File: config.mk
export PLATFORM = asap7
export DESIGN_NAME = vram_arbiter
export DESIGN_NICKNAME = d
export VERILOG_FILES = /design/src/rtl/vram_arbiter.sv
export SDC_FILE = /design/constraint.sdc
export NUM_CORES = 1
export LEC_CHECK = 0
export ABC_AREA = 1
export BUFFER_PORTS_ARGS = -buffer_cell BUFx2_ASAP7_75t_R
export CAP_MARGIN = 40
export CORE_ASPECT_RATIO = 2
export CORE_MARGIN = 1
export CORE_UTILIZATION = 45
export CORNER = TC
export DETAILED_ROUTE_END_ITERATION = 12
export GPL_ROUTABILITY_DRIVEN = 0
export PLACE_DENSITY = 0.89
export SETUP_SLACK_MARGIN = 50.0
export SLEW_MARGIN = 40
export SYNTH_ARGS = -nofsm -noshare
export SYNTH_HDL_FRONTEND = slang
export SYNTH_SLANG_ARGS = --single-unit
File: constraint.sdc
# times in ps, capacitances in fF
create_clock -name i_clk -period 280 [get_ports i_clk]
set_clock_uncertainty 10 [all_clocks]
set_input_delay 42 -clock i_clk [delete_from_list [all_inputs] [get_ports i_clk]]
set_output_delay 42 -clock i_clk [all_outputs]
set_load 2 [all_outputs]
File: src/rtl/vram_arbiter.sv
// Time-slot arbiter for the single-port video RAM: the video fetch owns one
// dot-clock slot per character period while DE is high, and the host gets every other slot.
module vram_arbiter #(
  parameter int ADDR_W   = 13,
  parameter int DATA_W   = 16,
  parameter int SLOTS    = 8,
  parameter int VID_SLOT = 2
) (
  input  logic              i_clk,
  input  logic              i_rst_n,
  input  logic              i_ph0,
  input  logic              i_de,
  input  logic [ADDR_W-1:0] i_vid_addr,
  output logic [DATA_W-1:0] o_vid_data,
  output logic              o_vid_strobe,
  input  logic              i_cpu_req,
  input  logic              i_cpu_we,
  input  logic [ADDR_W-1:0] i_cpu_addr,
  input  logic [DATA_W-1:0] i_cpu_wdata,
  output logic              o_cpu_ack,
  output logic [DATA_W-1:0] o_cpu_rdata,
  output logic              o_ram_en,
  output logic              o_ram_we,
  output logic [ADDR_W-1:0] o_ram_addr,
  output logic [DATA_W-1:0] o_ram_wdata,
  input  logic [DATA_W-1:0] i_ram_rdata
);

  localparam int SLOT_W = (SLOTS > 1) ? $clog2(SLOTS) : 1;
  localparam logic [SLOT_W-1:0] LAST_SLOT = SLOT_W'(SLOTS - 1);
  localparam logic [SLOT_W-1:0] VID_IDX   = SLOT_W'(VID_SLOT);

  typedef enum logic [1:0] {ST_IDLE, ST_ISSUE, ST_DONE} state_t;
  typedef enum logic [1:0] {TAG_NONE, TAG_VID, TAG_CPU} tag_t;

  state_t            r_state;
  state_t            w_next_state;
  tag_t              r_tag;
  logic              r_cpu_rd;
  logic [SLOT_W-1:0] r_slot;
  logic [SLOT_W-1:0] w_slot;
  logic [DATA_W-1:0] r_vid_data;
  logic [DATA_W-1:0] r_cpu_rdata;
  logic              w_vid_issue;
  logic              w_cpu_issue;
  logic              w_cpu_rd_done;

  // ph0 takes effect in its own cycle, so the strobe cycle is always slot 0
  assign w_slot = i_ph0 ? '0 : r_slot;

  always_ff @(posedge i_clk or negedge i_rst_n) begin
    if (!i_rst_n) begin
      r_slot <= '0;
    end else begin
      r_slot <= (w_slot == LAST_SLOT) ? w_slot : w_slot + 1'b1;
    end
  end

  assign w_vid_issue = (w_slot == VID_IDX) && i_de;
  assign w_cpu_issue = (r_state == ST_IDLE) && i_cpu_req && !w_vid_issue;

  always_ff @(posedge i_clk or negedge i_rst_n) begin
    if (!i_rst_n) begin
      r_state <= ST_IDLE;
    end else begin
      r_state <= w_next_state;
    end
  end

  always_comb begin
    w_next_state = r_state;
    case (r_state)
      ST_IDLE:  if (w_cpu_issue) w_next_state = ST_ISSUE;
      ST_ISSUE: w_next_state = ST_DONE;
      ST_DONE:  if (!i_cpu_req) w_next_state = ST_IDLE;
      default:  w_next_state = ST_IDLE;
    endcase
  end

  // RAM port is driven combinationally so an issue lands in the request cycle;
  // gating with i_rst_n keeps the port quiet while reset is asserted
  always_comb begin
    o_cpu_ack   = (r_state == ST_ISSUE);
    o_ram_en    = 1'b0;
    o_ram_we    = 1'b0;
    o_ram_addr  = '0;
    o_ram_wdata = '0;
    if (i_rst_n) begin
      if (w_vid_issue) begin
        o_ram_en   = 1'b1;
        o_ram_addr = i_vid_addr;
      end else if (w_cpu_issue) begin
        o_ram_en    = 1'b1;
        o_ram_we    = i_cpu_we;
        o_ram_addr  = i_cpu_addr;
        o_ram_wdata = i_cpu_wdata;
      end
    end
  end

  // Capture is steered by the registered tag only, never by the current slot
  always_ff @(posedge i_clk or negedge i_rst_n) begin
    if (!i_rst_n) begin
      r_tag       <= TAG_NONE;
      r_cpu_rd    <= 1'b0;
      r_vid_data  <= '0;
      r_cpu_rdata <= '0;
    end else begin
      if (w_vid_issue) begin
        r_tag <= TAG_VID;
      end else if (w_cpu_issue) begin
        r_tag <= TAG_CPU;
      end else begin
        r_tag <= TAG_NONE;
      end
      if (w_cpu_issue) begin
        r_cpu_rd <= !i_cpu_we;
      end
      if (o_vid_strobe) begin
        r_vid_data <= i_ram_rdata;
      end
      if (w_cpu_rd_done) begin
        r_cpu_rdata <= i_ram_rdata;
      end
    end
  end

  assign w_cpu_rd_done = (r_state == ST_ISSUE) && (r_tag == TAG_CPU) && r_cpu_rd;
  assign o_vid_strobe  = (r_tag == TAG_VID);
  assign o_vid_data    = o_vid_strobe ? i_ram_rdata : r_vid_data;
  assign o_cpu_rdata   = w_cpu_rd_done ? i_ram_rdata : r_cpu_rdata;

endmodule

Yosys cells after proc, flatten, opt, wreduce, memory -nomap -nowiden
Index checks and enable logic that the tools add are counted.
Widths: inputs -> output; s select.
Storage, ports and cells
  flip-flop bits (word level): 40
  word-level logic and storage cells: 45
Cells by class
  $add $sub $neg: 1
  eq/ne operators: 8
  multiplexer cells: 21
  reduce and logical (&&, ||, !) cells: 9
Operators with widths (number)
  $mux 16: 5
  $mux 13: 3
  $mux 2: 4
  $mux 1: 6
  $mux 3: 2
  $pmux 2 s3: 1
  $logic_and 1x1->1: 5
  $eq 2x1->1 const B: 2
  $eq 2x2->1 const B: 2
  $ne 2x2->1 const B: 2
  $add 3x1->3 const B: 1
  $eq 3x2->1 const B: 1
  $eq 3x3->1 const B: 1
  $logic_not 1->1: 2
  $logic_not 2->1: 1
  $reduce_and 2->1: 1

Logic depth before layout (Yosys ltp)
Gate-level depths: netlist of the first run.
  depth in word-level cells: 8
  depth in mapped cells: 6
  depth with buffers taken out: 5

Least setup slack after synthesis of the first run
Ideal clock, no wire load.
  kind: reg-to-output
  start point: register r_slot[0]
  end point: output port o_ram_addr[10]
  arrival time: 202.5 ps
  required time: 228.0 ps
  setup slack: 25.5 ps
  stages on the path, launching flop included: 6
  cells stage by stage: DFFASRHQNx1 -> NAND2x2 -> NOR2x2 -> BUFx12f -> NAND3x1 -> NAND2x1
On the way
  longest elaborated chain between the ends: 8
Ends and longest elaborated chain
  start: declaration: line 40  | logic [SLOT_W-1:0] r_slot;
  start signal: assignment: line 55  | r_slot <= (w_slot == LAST_SLOT) ? w_slot : w_slot + 1'b1;
  $mux 3 (*): line 49  | assign w_slot = i_ph0 ? '0 : r_slot;
  $eq 3x2->1 (*): line 59  | assign w_vid_issue = (w_slot == VID_IDX) && i_de;
  $logic_and 1x1->1 (*): line 59
  named net w_vid_issue: line 44  | logic w_vid_issue;
  $logic_not 1->1: line 60  | assign w_cpu_issue = (r_state == ST_IDLE) && i_cpu_req && !w_vid_issue;
  $logic_and 1x1->1: line 60
  $mux 13: line 92  | end else if (w_cpu_issue) begin
  $mux 13 (*): line 89  | if (w_vid_issue) begin
  $mux 13 (*): line 88  | if (i_rst_n) begin
  end: declaration: line 24  | output logic [ADDR_W-1:0] o_ram_addr,
The timed path passes the listed nets; every way through them passes the cells marked *.

Worst setup path in the final report of the first run
  start point: register r_slot[1]
  end point: output port o_ram_addr[8]
On the way
  longest elaborated chain between the ends: 8
Ends and longest elaborated chain (line)
  $mux 3 (*): 49
  $eq 3x2->1 (*): 59
  $logic_and 1x1->1 (*): 59
  $logic_not 1->1: 60
  $logic_and 1x1->1: 60
  $mux 13: 92
  $mux 13 (*): 89
  $mux 13 (*): 88
Every way passes the cells marked *; elsewhere a longest branch is shown, timed or not.

==> results of run 1 <==
## kinds of logic after synthesis
family / share of synthesized area, %
and+or+nand+nor: 39.2
other: 0.121
AOI/OAI and AO/OA: 9.70
DFF: 42.0
buffers and inverters: 8.93
## synthesized netlist by cell type
library cell	instances
AND2x2	1
AND3x1	18
AO21x1	35
AO21x2	1
AOI21x1	1
BUFx12f	2
BUFx16f	2
BUFx2	6
BUFx3	5
BUFx4f	2
BUFx6f	1
BUFx8	1
DFFASRHQNx1	40
INVx1	11
INVx2	1
INVx4	1
NAND2x1	31
NAND2x2	1
NAND3x1	42
NAND3x2	1
NOR2x1	23
NOR2x2	2
NOR3x2	1
OA21x2	1
OAI21x1	1
TIEHIx1	1
## per-stage QoR
step | worst slack, ps | util, % | hold slack (ps) | std cells | TNS (ps)
floorplan | 25.9 | - | 10.8 | 271 | 0
global route | -57.1 | 79.9 | 1.56 | 546 | -2759
CTS | -43.9 | 74.8 | 0.163 | 522 | -2235
global placement | 11.7 | 66.2 | 53.7 | 485 | 0
finish | -47.0 | 79.9 | 2.44 | 546 | -2238
detailed placement | 5.36 | 66.2 | 54.5 | 485 | 0
## worst min-delay path by stage
stage | depth (start not counted) | endpoint | from
6_report | 3 | r_cpu_rdata[14] | i_ram_rdata[14]
4_1_cts | 2 | r_vid_data[3] | i_ram_rdata[3]
2_1_floorplan | 0 | r_cpu_rd | i_rst_n
3_3_place_gp | 2 | r_cpu_rdata[14] | r_cpu_rdata[14]
3_5_place_dp | 2 | r_cpu_rdata[7] | r_cpu_rdata[7]
5_1_grt | 3 | r_cpu_rdata[14] | i_ram_rdata[14]
## layout make-up
class,instances,area [µm²]
Timing Repair Buffer,194,19.6
Tap cell,92,2.68
Sequential cell,40,15.2
Clock buffer,7,0.787
Tie cell,40,1.75
Clock inverter,1,0.0729
Inverter,13,0.656
Fill cell,309,15.6
Multi-Input combinational cell,159,21.5
## registers in the layout, summed over array words and instances (netlist names)
signal       cells
r_vid_data      16
r_slot           3
r_cpu_rd         1
r_cpu_rdata     16
r_state          2
r_tag            2
## timing repair
item	4_1_cts	5_1_grt
hold endpoints to repair	11	2
hold buffers	9	2
resized for setup	114	39
pin swaps	6	24
setup endpoints to repair	65	65
gates cloned	8	3
setup buffers	12	19
## critical path, stage by stage, from the launching register on
cell	delay [ps]
DFFASRHQNx1	72
NOR2x2	25
NAND2x2	20
NOR2x2	20
BUFx6f	29
NAND3x1	17
NAND2x1	12
BUFx3	20
## layer usage
| layer | vias to the layer above | part of all wire, % |
|---|---|---|
| M1 | 1157 | - |
| M2 | 1689 | 27 |
| M3 | 276 | 55 |
| M4 | 63 | 13 |
| M5 | 0 | 4.9 |
| M6 | 0 | 0 |
| M7 | - | 0 |
## power by group
group	internal, mW	switching, mW	leakage [nW]	total, mW
logic	0.325	0.275	51.2	0.601
clock network	0.0522	0.0550	1.05	0.107
registers	0.254	0.0349	6.71	0.289
total	0.632	0.365	59.0	0.997
==> results by group, run 1 <==
Die
  – Die width: approximately 8.3 µm
  – FP Rows: between 40 and 50
  – Core Area: roughly 80 µm²
  – Die ar.: around 120 µm²
  – Initial Util: 46.4%
  – Die height: roughly 15 µm
  – Boundary pin count: ~130

Setup path
  – Crit path from: r_slot[1]
  – FF-to-FF path depth: 5
  – WP data arrival: roughly 270 ps
  – FF-to-FF Start: r_tag[0]
  – Worst Setup End Kind: primary output
  – CP Class: reg2out
  – CP Launch Type: register
  – Flop2flop setup slack: 50 ps
  – Critical-path maximum fanout: 7
  – RR Endpoint: r_cpu_rdata[6]
  – CP Capture Point: o_ram_addr[8]
  – Req. time, crit path: between 200 and 250 ps

Logic synthesis
  – Most area-consuming cells after synthesis: DFFASRHQNx1, NAND3x1, AO21x1, NAND2x1, NOR2x1
  – Ys Warns: 1
  – Yosys cell types: 26
  – Register area share after synthesis: 42.0%
  – Syn Inst Count: 232
  – Area leader, netlist: DFFASRHQNx1
  – Mapped Area: about 36 µm²
  – Top cell type's share of synthesized area: between 40% and 50%
  – Mean Syn Cell Area: roughly 0.16 µm²
  – Number of synthesized register bits: 40

Clocking
  – # H-tree levels: 2
  – Cts bufs inserted: 5
  – Clk sinks: 40
  – Reg clk slew, reported paths: approximately 24 ps
  – TritonCTS clock tree: done
  – Clk root buf: BUFx4
  – Clock Latency Late Sink: 56 ps
  – Clock buffer depth: 2

Global routing
  – M3 Usage GRT: a little under a quarter
  – Tot GR Track Use: ~10%
  – M4 usage: under 10%
  – First-pass GRT wire length: ~1.5 mm
  – Largest net degree at the start of global routing: 38
  – Overflow after GRT: 0
  – GR peak layer: M3
  – Vias in the first global route: 3021
  – GRT M2 Usage: between 10% and 20%

STA
  – Final Hold Fails: 0
  – Clock period minus worst slack: roughly 330 ps
  – Setup WS post-layout: -47.0 ps
  – RSZ-0062 raised after global routing: yes
  – Max Slew Vio Count: 0
  – Relative slew margins: between 60 and 70%
  – Least-Margin Pin Slew: 114 ps
  – Max Clk Rate: 3060 MHz
  – Final setup viols: between 60 and 70
  – Final cycle utilization of the critical path: 117%

Power
  – Peak supply drop: 0.00383 V
  – Total Power: between 0.9 and 1 mW
  – P per Cell Area: between 15000 and 20000 nW/µm²
  – Leak: approximately 60 nW

Finish
  – Commonest cells after routing, fill and taps aside: BUFx3, BUFx2, DFFASRHQNx1, TIEHIx1
  – Final Instance Area: around 62 µm²
  – Final #Nets: roughly 520
  – Most common cell after layout, fill and taps aside: BUFx3
  – Share of cells above drive strength 1: ~56%
  – Antenna cells: 0
  – Syn-to-layout area delta: 72.4%

Routing
  – M3 routed WL: about 590 µm
  – DRT M2 WL: approximately 280 µm
  – M4 wire len: 138 µm
  – Routed wire per std cell: about 1.9 µm
  – Vias per inst: a little under 6
  – Vias: between 3000 and 4000
  – # DRC: 0
  – DRT Pass-1 Iters: 3
  – Violation count after the first detailed-routing iteration: 23
  – Final wirelength: between 1 and 1.5 mm
  – Antenna Nets Post-Route: 0

Place
  – Placed cell areas: slightly above 50 µm²
  – HPWL after DPL: approximately 690 µm
  – Buffers on Ports: between 100 and 150

Run status
  – Run status: finished with violations
  – Failing checks: setup timing

Hold path
  – HP Class: in2reg

Run
  – Number of max-cap violations: 0
Power figures use the tool's default switching activity.
==> inputs of run 2 (changes only) <==
--- a/config.mk
+++ b/config.mk
@@ -12,8 +12,10 @@
 export CORE_MARGIN = 1
 export CORE_UTILIZATION = 45
 export CORNER = TC
+export CTS_BUF_LIST = BUFx2_ASAP7_75t_R BUFx4_ASAP7_75t_R BUFx8_ASAP7_75t_R
 export DETAILED_ROUTE_END_ITERATION = 12
 export GPL_ROUTABILITY_DRIVEN = 0
+export GPL_TIMING_DRIVEN = 0
 export PLACE_DENSITY = 0.89
 export SETUP_SLACK_MARGIN = 50.0
 export SLEW_MARGIN = 40
==> results by group, run 2 (synthesized netlist as in run 1, its figures left out) <==
Run status
  – Run status: finished with violations
  – Failing checks: setup timing

Routing
  – M4 wire len: 124 µm (-10%)
  – DRT Pass-1 Iters: 2 (-1)
  – # DRC: 0 (unchanged)
  – Vias per inst: 5.61 (-3.8%)
  – Final wirelength: 1.02 mm (-3.4%)
  – Routed wire per std cell: 1.83 µm (-5.5%)
  – M3 routed WL: 577 µm (-1.4%)
  – Antenna Nets Post-Route: 0 (unchanged)
  – DRT M2 WL: 260 µm (-7.5%)
  – Vias: 3131 (-1.7%)
  – Violation count after the first detailed-routing iteration: 26 (+13%)

Hold path
  – Min-delay src: i_ph0
  – HP Class: in2reg

Clocking
  – Clock Latency Late Sink: 56 ps (about the same)
  – Cts bufs inserted: 5 (unchanged)
  – Reg clk slew, reported paths: 23 ps (about the same)
  – TritonCTS clock tree: done
  – Clk root buf: BUFx4
  – Clock buffer depth: 2 (unchanged)
  – Clk sinks: 40 (unchanged)
  – # H-tree levels: 2 (unchanged)

STA
  – Clock period minus worst slack: 320 ps (-6.70 ps)
  – RSZ-0062 raised after global routing: yes
  – Least-Margin Pin Slew: 177 ps (+64.0 ps)
  – Setup WS post-layout: -40.3 ps (+6.70 ps)
  – Final setup viols: 65 (+1.6%)
  – Final cycle utilization of the critical path: 114% (-2.4 points)
  – Max Slew Vio Count: 0 (unchanged)
  – Final Hold Fails: 0 (unchanged)
  – Max Clk Rate: 3120 MHz (+2.1%)
  – Hold Slack: 3.07 ps (+0.631 ps)
  – Relative slew margins: 44.5% (-20 points)

Global routing
  – Overflow after GRT: 0 (unchanged)
  – Tot GR Track Use: 10.4% (+0.24 points)
  – Largest net degree at the start of global routing: 41 (+7.9%)
  – First-pass GRT wire length: 1.58 mm (+3.8%)
  – Vias in the first global route: 3272 (+8.3%)

Finish
  – Commonest cells after routing, fill and taps aside: BUFx3, BUFx2, DFFASRHQNx1, TIEHIx1
  – Share of cells above drive strength 1: 54.9% (-0.79 points)
  – Final #Nets: 529 (+2.3%)
  – Most common cell after layout, fill and taps aside: BUFx3
  – Antenna cells: 0 (unchanged)
  – Non-filler cells, final: 558 (+2.2%)
  – Post-layout util: 80.4% (+0.47 points)
  – Largest regs: r_cpu_rdata x16, r_vid_data x16, r_slot x3
  – Syn-to-layout area delta: 73.4%
  – Final Instance Area: 62.5 µm² (+0.59%)

Place
  – Worst slack, placed: -82.3 ps (-87.7 ps)
  – Placed instance count: 491 (+1.2%)
  – HPWL after DPL: 745 µm (+7.4%)
  – Buffers on Ports: 128 (unchanged)
  – Placed cell areas: 52.7 µm² (+2.2%)

Setup path
  – FF-to-FF Start: r_state[0]
  – Max incr delay on CP: 69 ps (-3 ps)
  – Worst Setup End Kind: primary output
  – Req. time, crit path: 228 ps (about the same)
  – Critical-path cell list: BUFx3 -> NOR2x2 -> BUFx6f -> AO21x1 -> NAND2x1 -> BUFx3
  – WP data arrival: 268 ps (-7 ps)
  – CP Class: reg2out
  – Top cell by count, worst path: BUFx3
  – Critical-path maximum fanout: 7 (unchanged)
  – Slowest-stage cell, CP: DFFASRHQNx1
  – Crit path from: r_state[0]
  – CP Launch Type: register

Die
  – Boundary pin count: 129 (unchanged)
  – Core Area: 77.8 µm² (unchanged)
  – Initial Util: 46.4% (unchanged)
  – Die ar.: 122 µm² (unchanged)
  – Die width: 8.33 µm (unchanged)
  – Die height: 14.7 µm (unchanged)
  – FP Rows: 46 (unchanged)

Power
  – Peak supply drop: 0.00382 V (-0.43%)
  – Leak: 58.8 nW (-0.24%)
  – P per Cell Area: 16200 nW/µm² (+1.3%)

Run
  – Number of max-cap violations: 0 (unchanged)
==> run 2: cell count changes in the layout (fill, tap and decap cells not counted), moves of 2 or more <==
| cell | previous run | this run |
|---|---|---|
| NOR2x2 | 16 | 9 |
| BUFx8 | 0 | 2 |
| BUFx12f | 9 | 5 |
| BUFx6f | 25 | 35 |
| NOR2x1 | 9 | 16 |
| BUFx3 | 81 | 85 |
==> run 2: layer usage <==
metal | vias to the layer above | share of wire [%] | global-route usage, %
M1 | 1181 | - | -
M2 | 1642 | 25 | 16.1
M3 | 241 | 57 | 24.8
M4 | 67 | 12 | 5.15
M5 | 0 | 5.5 | 4.35
M6 | 0 | 0 | 0
M7 | - | 0 | 0
==> run 2: final timing paths <==
kind	to	slack, ps	cells after the start
setup / recovery	o_cpu_rdata[13]	-40	6
hold / removal	r_slot[2]	3	3
setup reg to reg	r_cpu_rdata[13]	44	6
hold reg to reg	r_cpu_rdata[11]	55	2
max in group asynchronous	r_cpu_rdata[0]	197	2
min in group asynchronous	r_vid_data[10]	20	2
==> run 2: cell type report <==
class / instances / area (µm²)
multi-input cells: 159 / 21.0
repair buffers: 187 / 16.7
fillers: 301 / 15.3
flip-flops and latches: 40 / 15.2
plain buffers: 19 / 3.70
well taps: 92 / 2.68
tie cells: 40 / 1.75
clock buffers: 7 / 0.860
inverters: 13 / 0.642
clock inverters: 1 / 0.0729
==> run 2: worst max-delay path, delay by kind of cell (launching register included) <==
kind | cells | cell delay (ps)
AOI/OAI and AO/OA | 1 | 24
buffers and inverters | 3 | 78
DFF | 1 | 69
and+or+nand+nor | 2 | 40
==> run 2: metrics by stage <==
step | setup TNS (ps) | total power [mW]
detailed placement | -2430 | 0.730
floorplan | 0 | 0.586
global route | -2825 | 1.05
CTS | -2372 | 0.962
finish | -2183 | 1.02
global placement | -2377 | 0.721
==> run 2: what timing repair did <==
item,4_1_cts,5_1_grt
cloned,8,1
hold endpoints to repair,46,2
pin swaps,10,26
resized for setup,123,14
setup endpoints to repair,65,71
setup buffers,26,16
hold buffers,6,2
==> run 2: power breakdown <==
group          switching [mW]  internal, mW  total (mW)
combinational           0.283         0.336       0.619
sequential             0.0307         0.254       0.285
clock                  0.0545        0.0575       0.112
total                   0.368         0.648        1.02
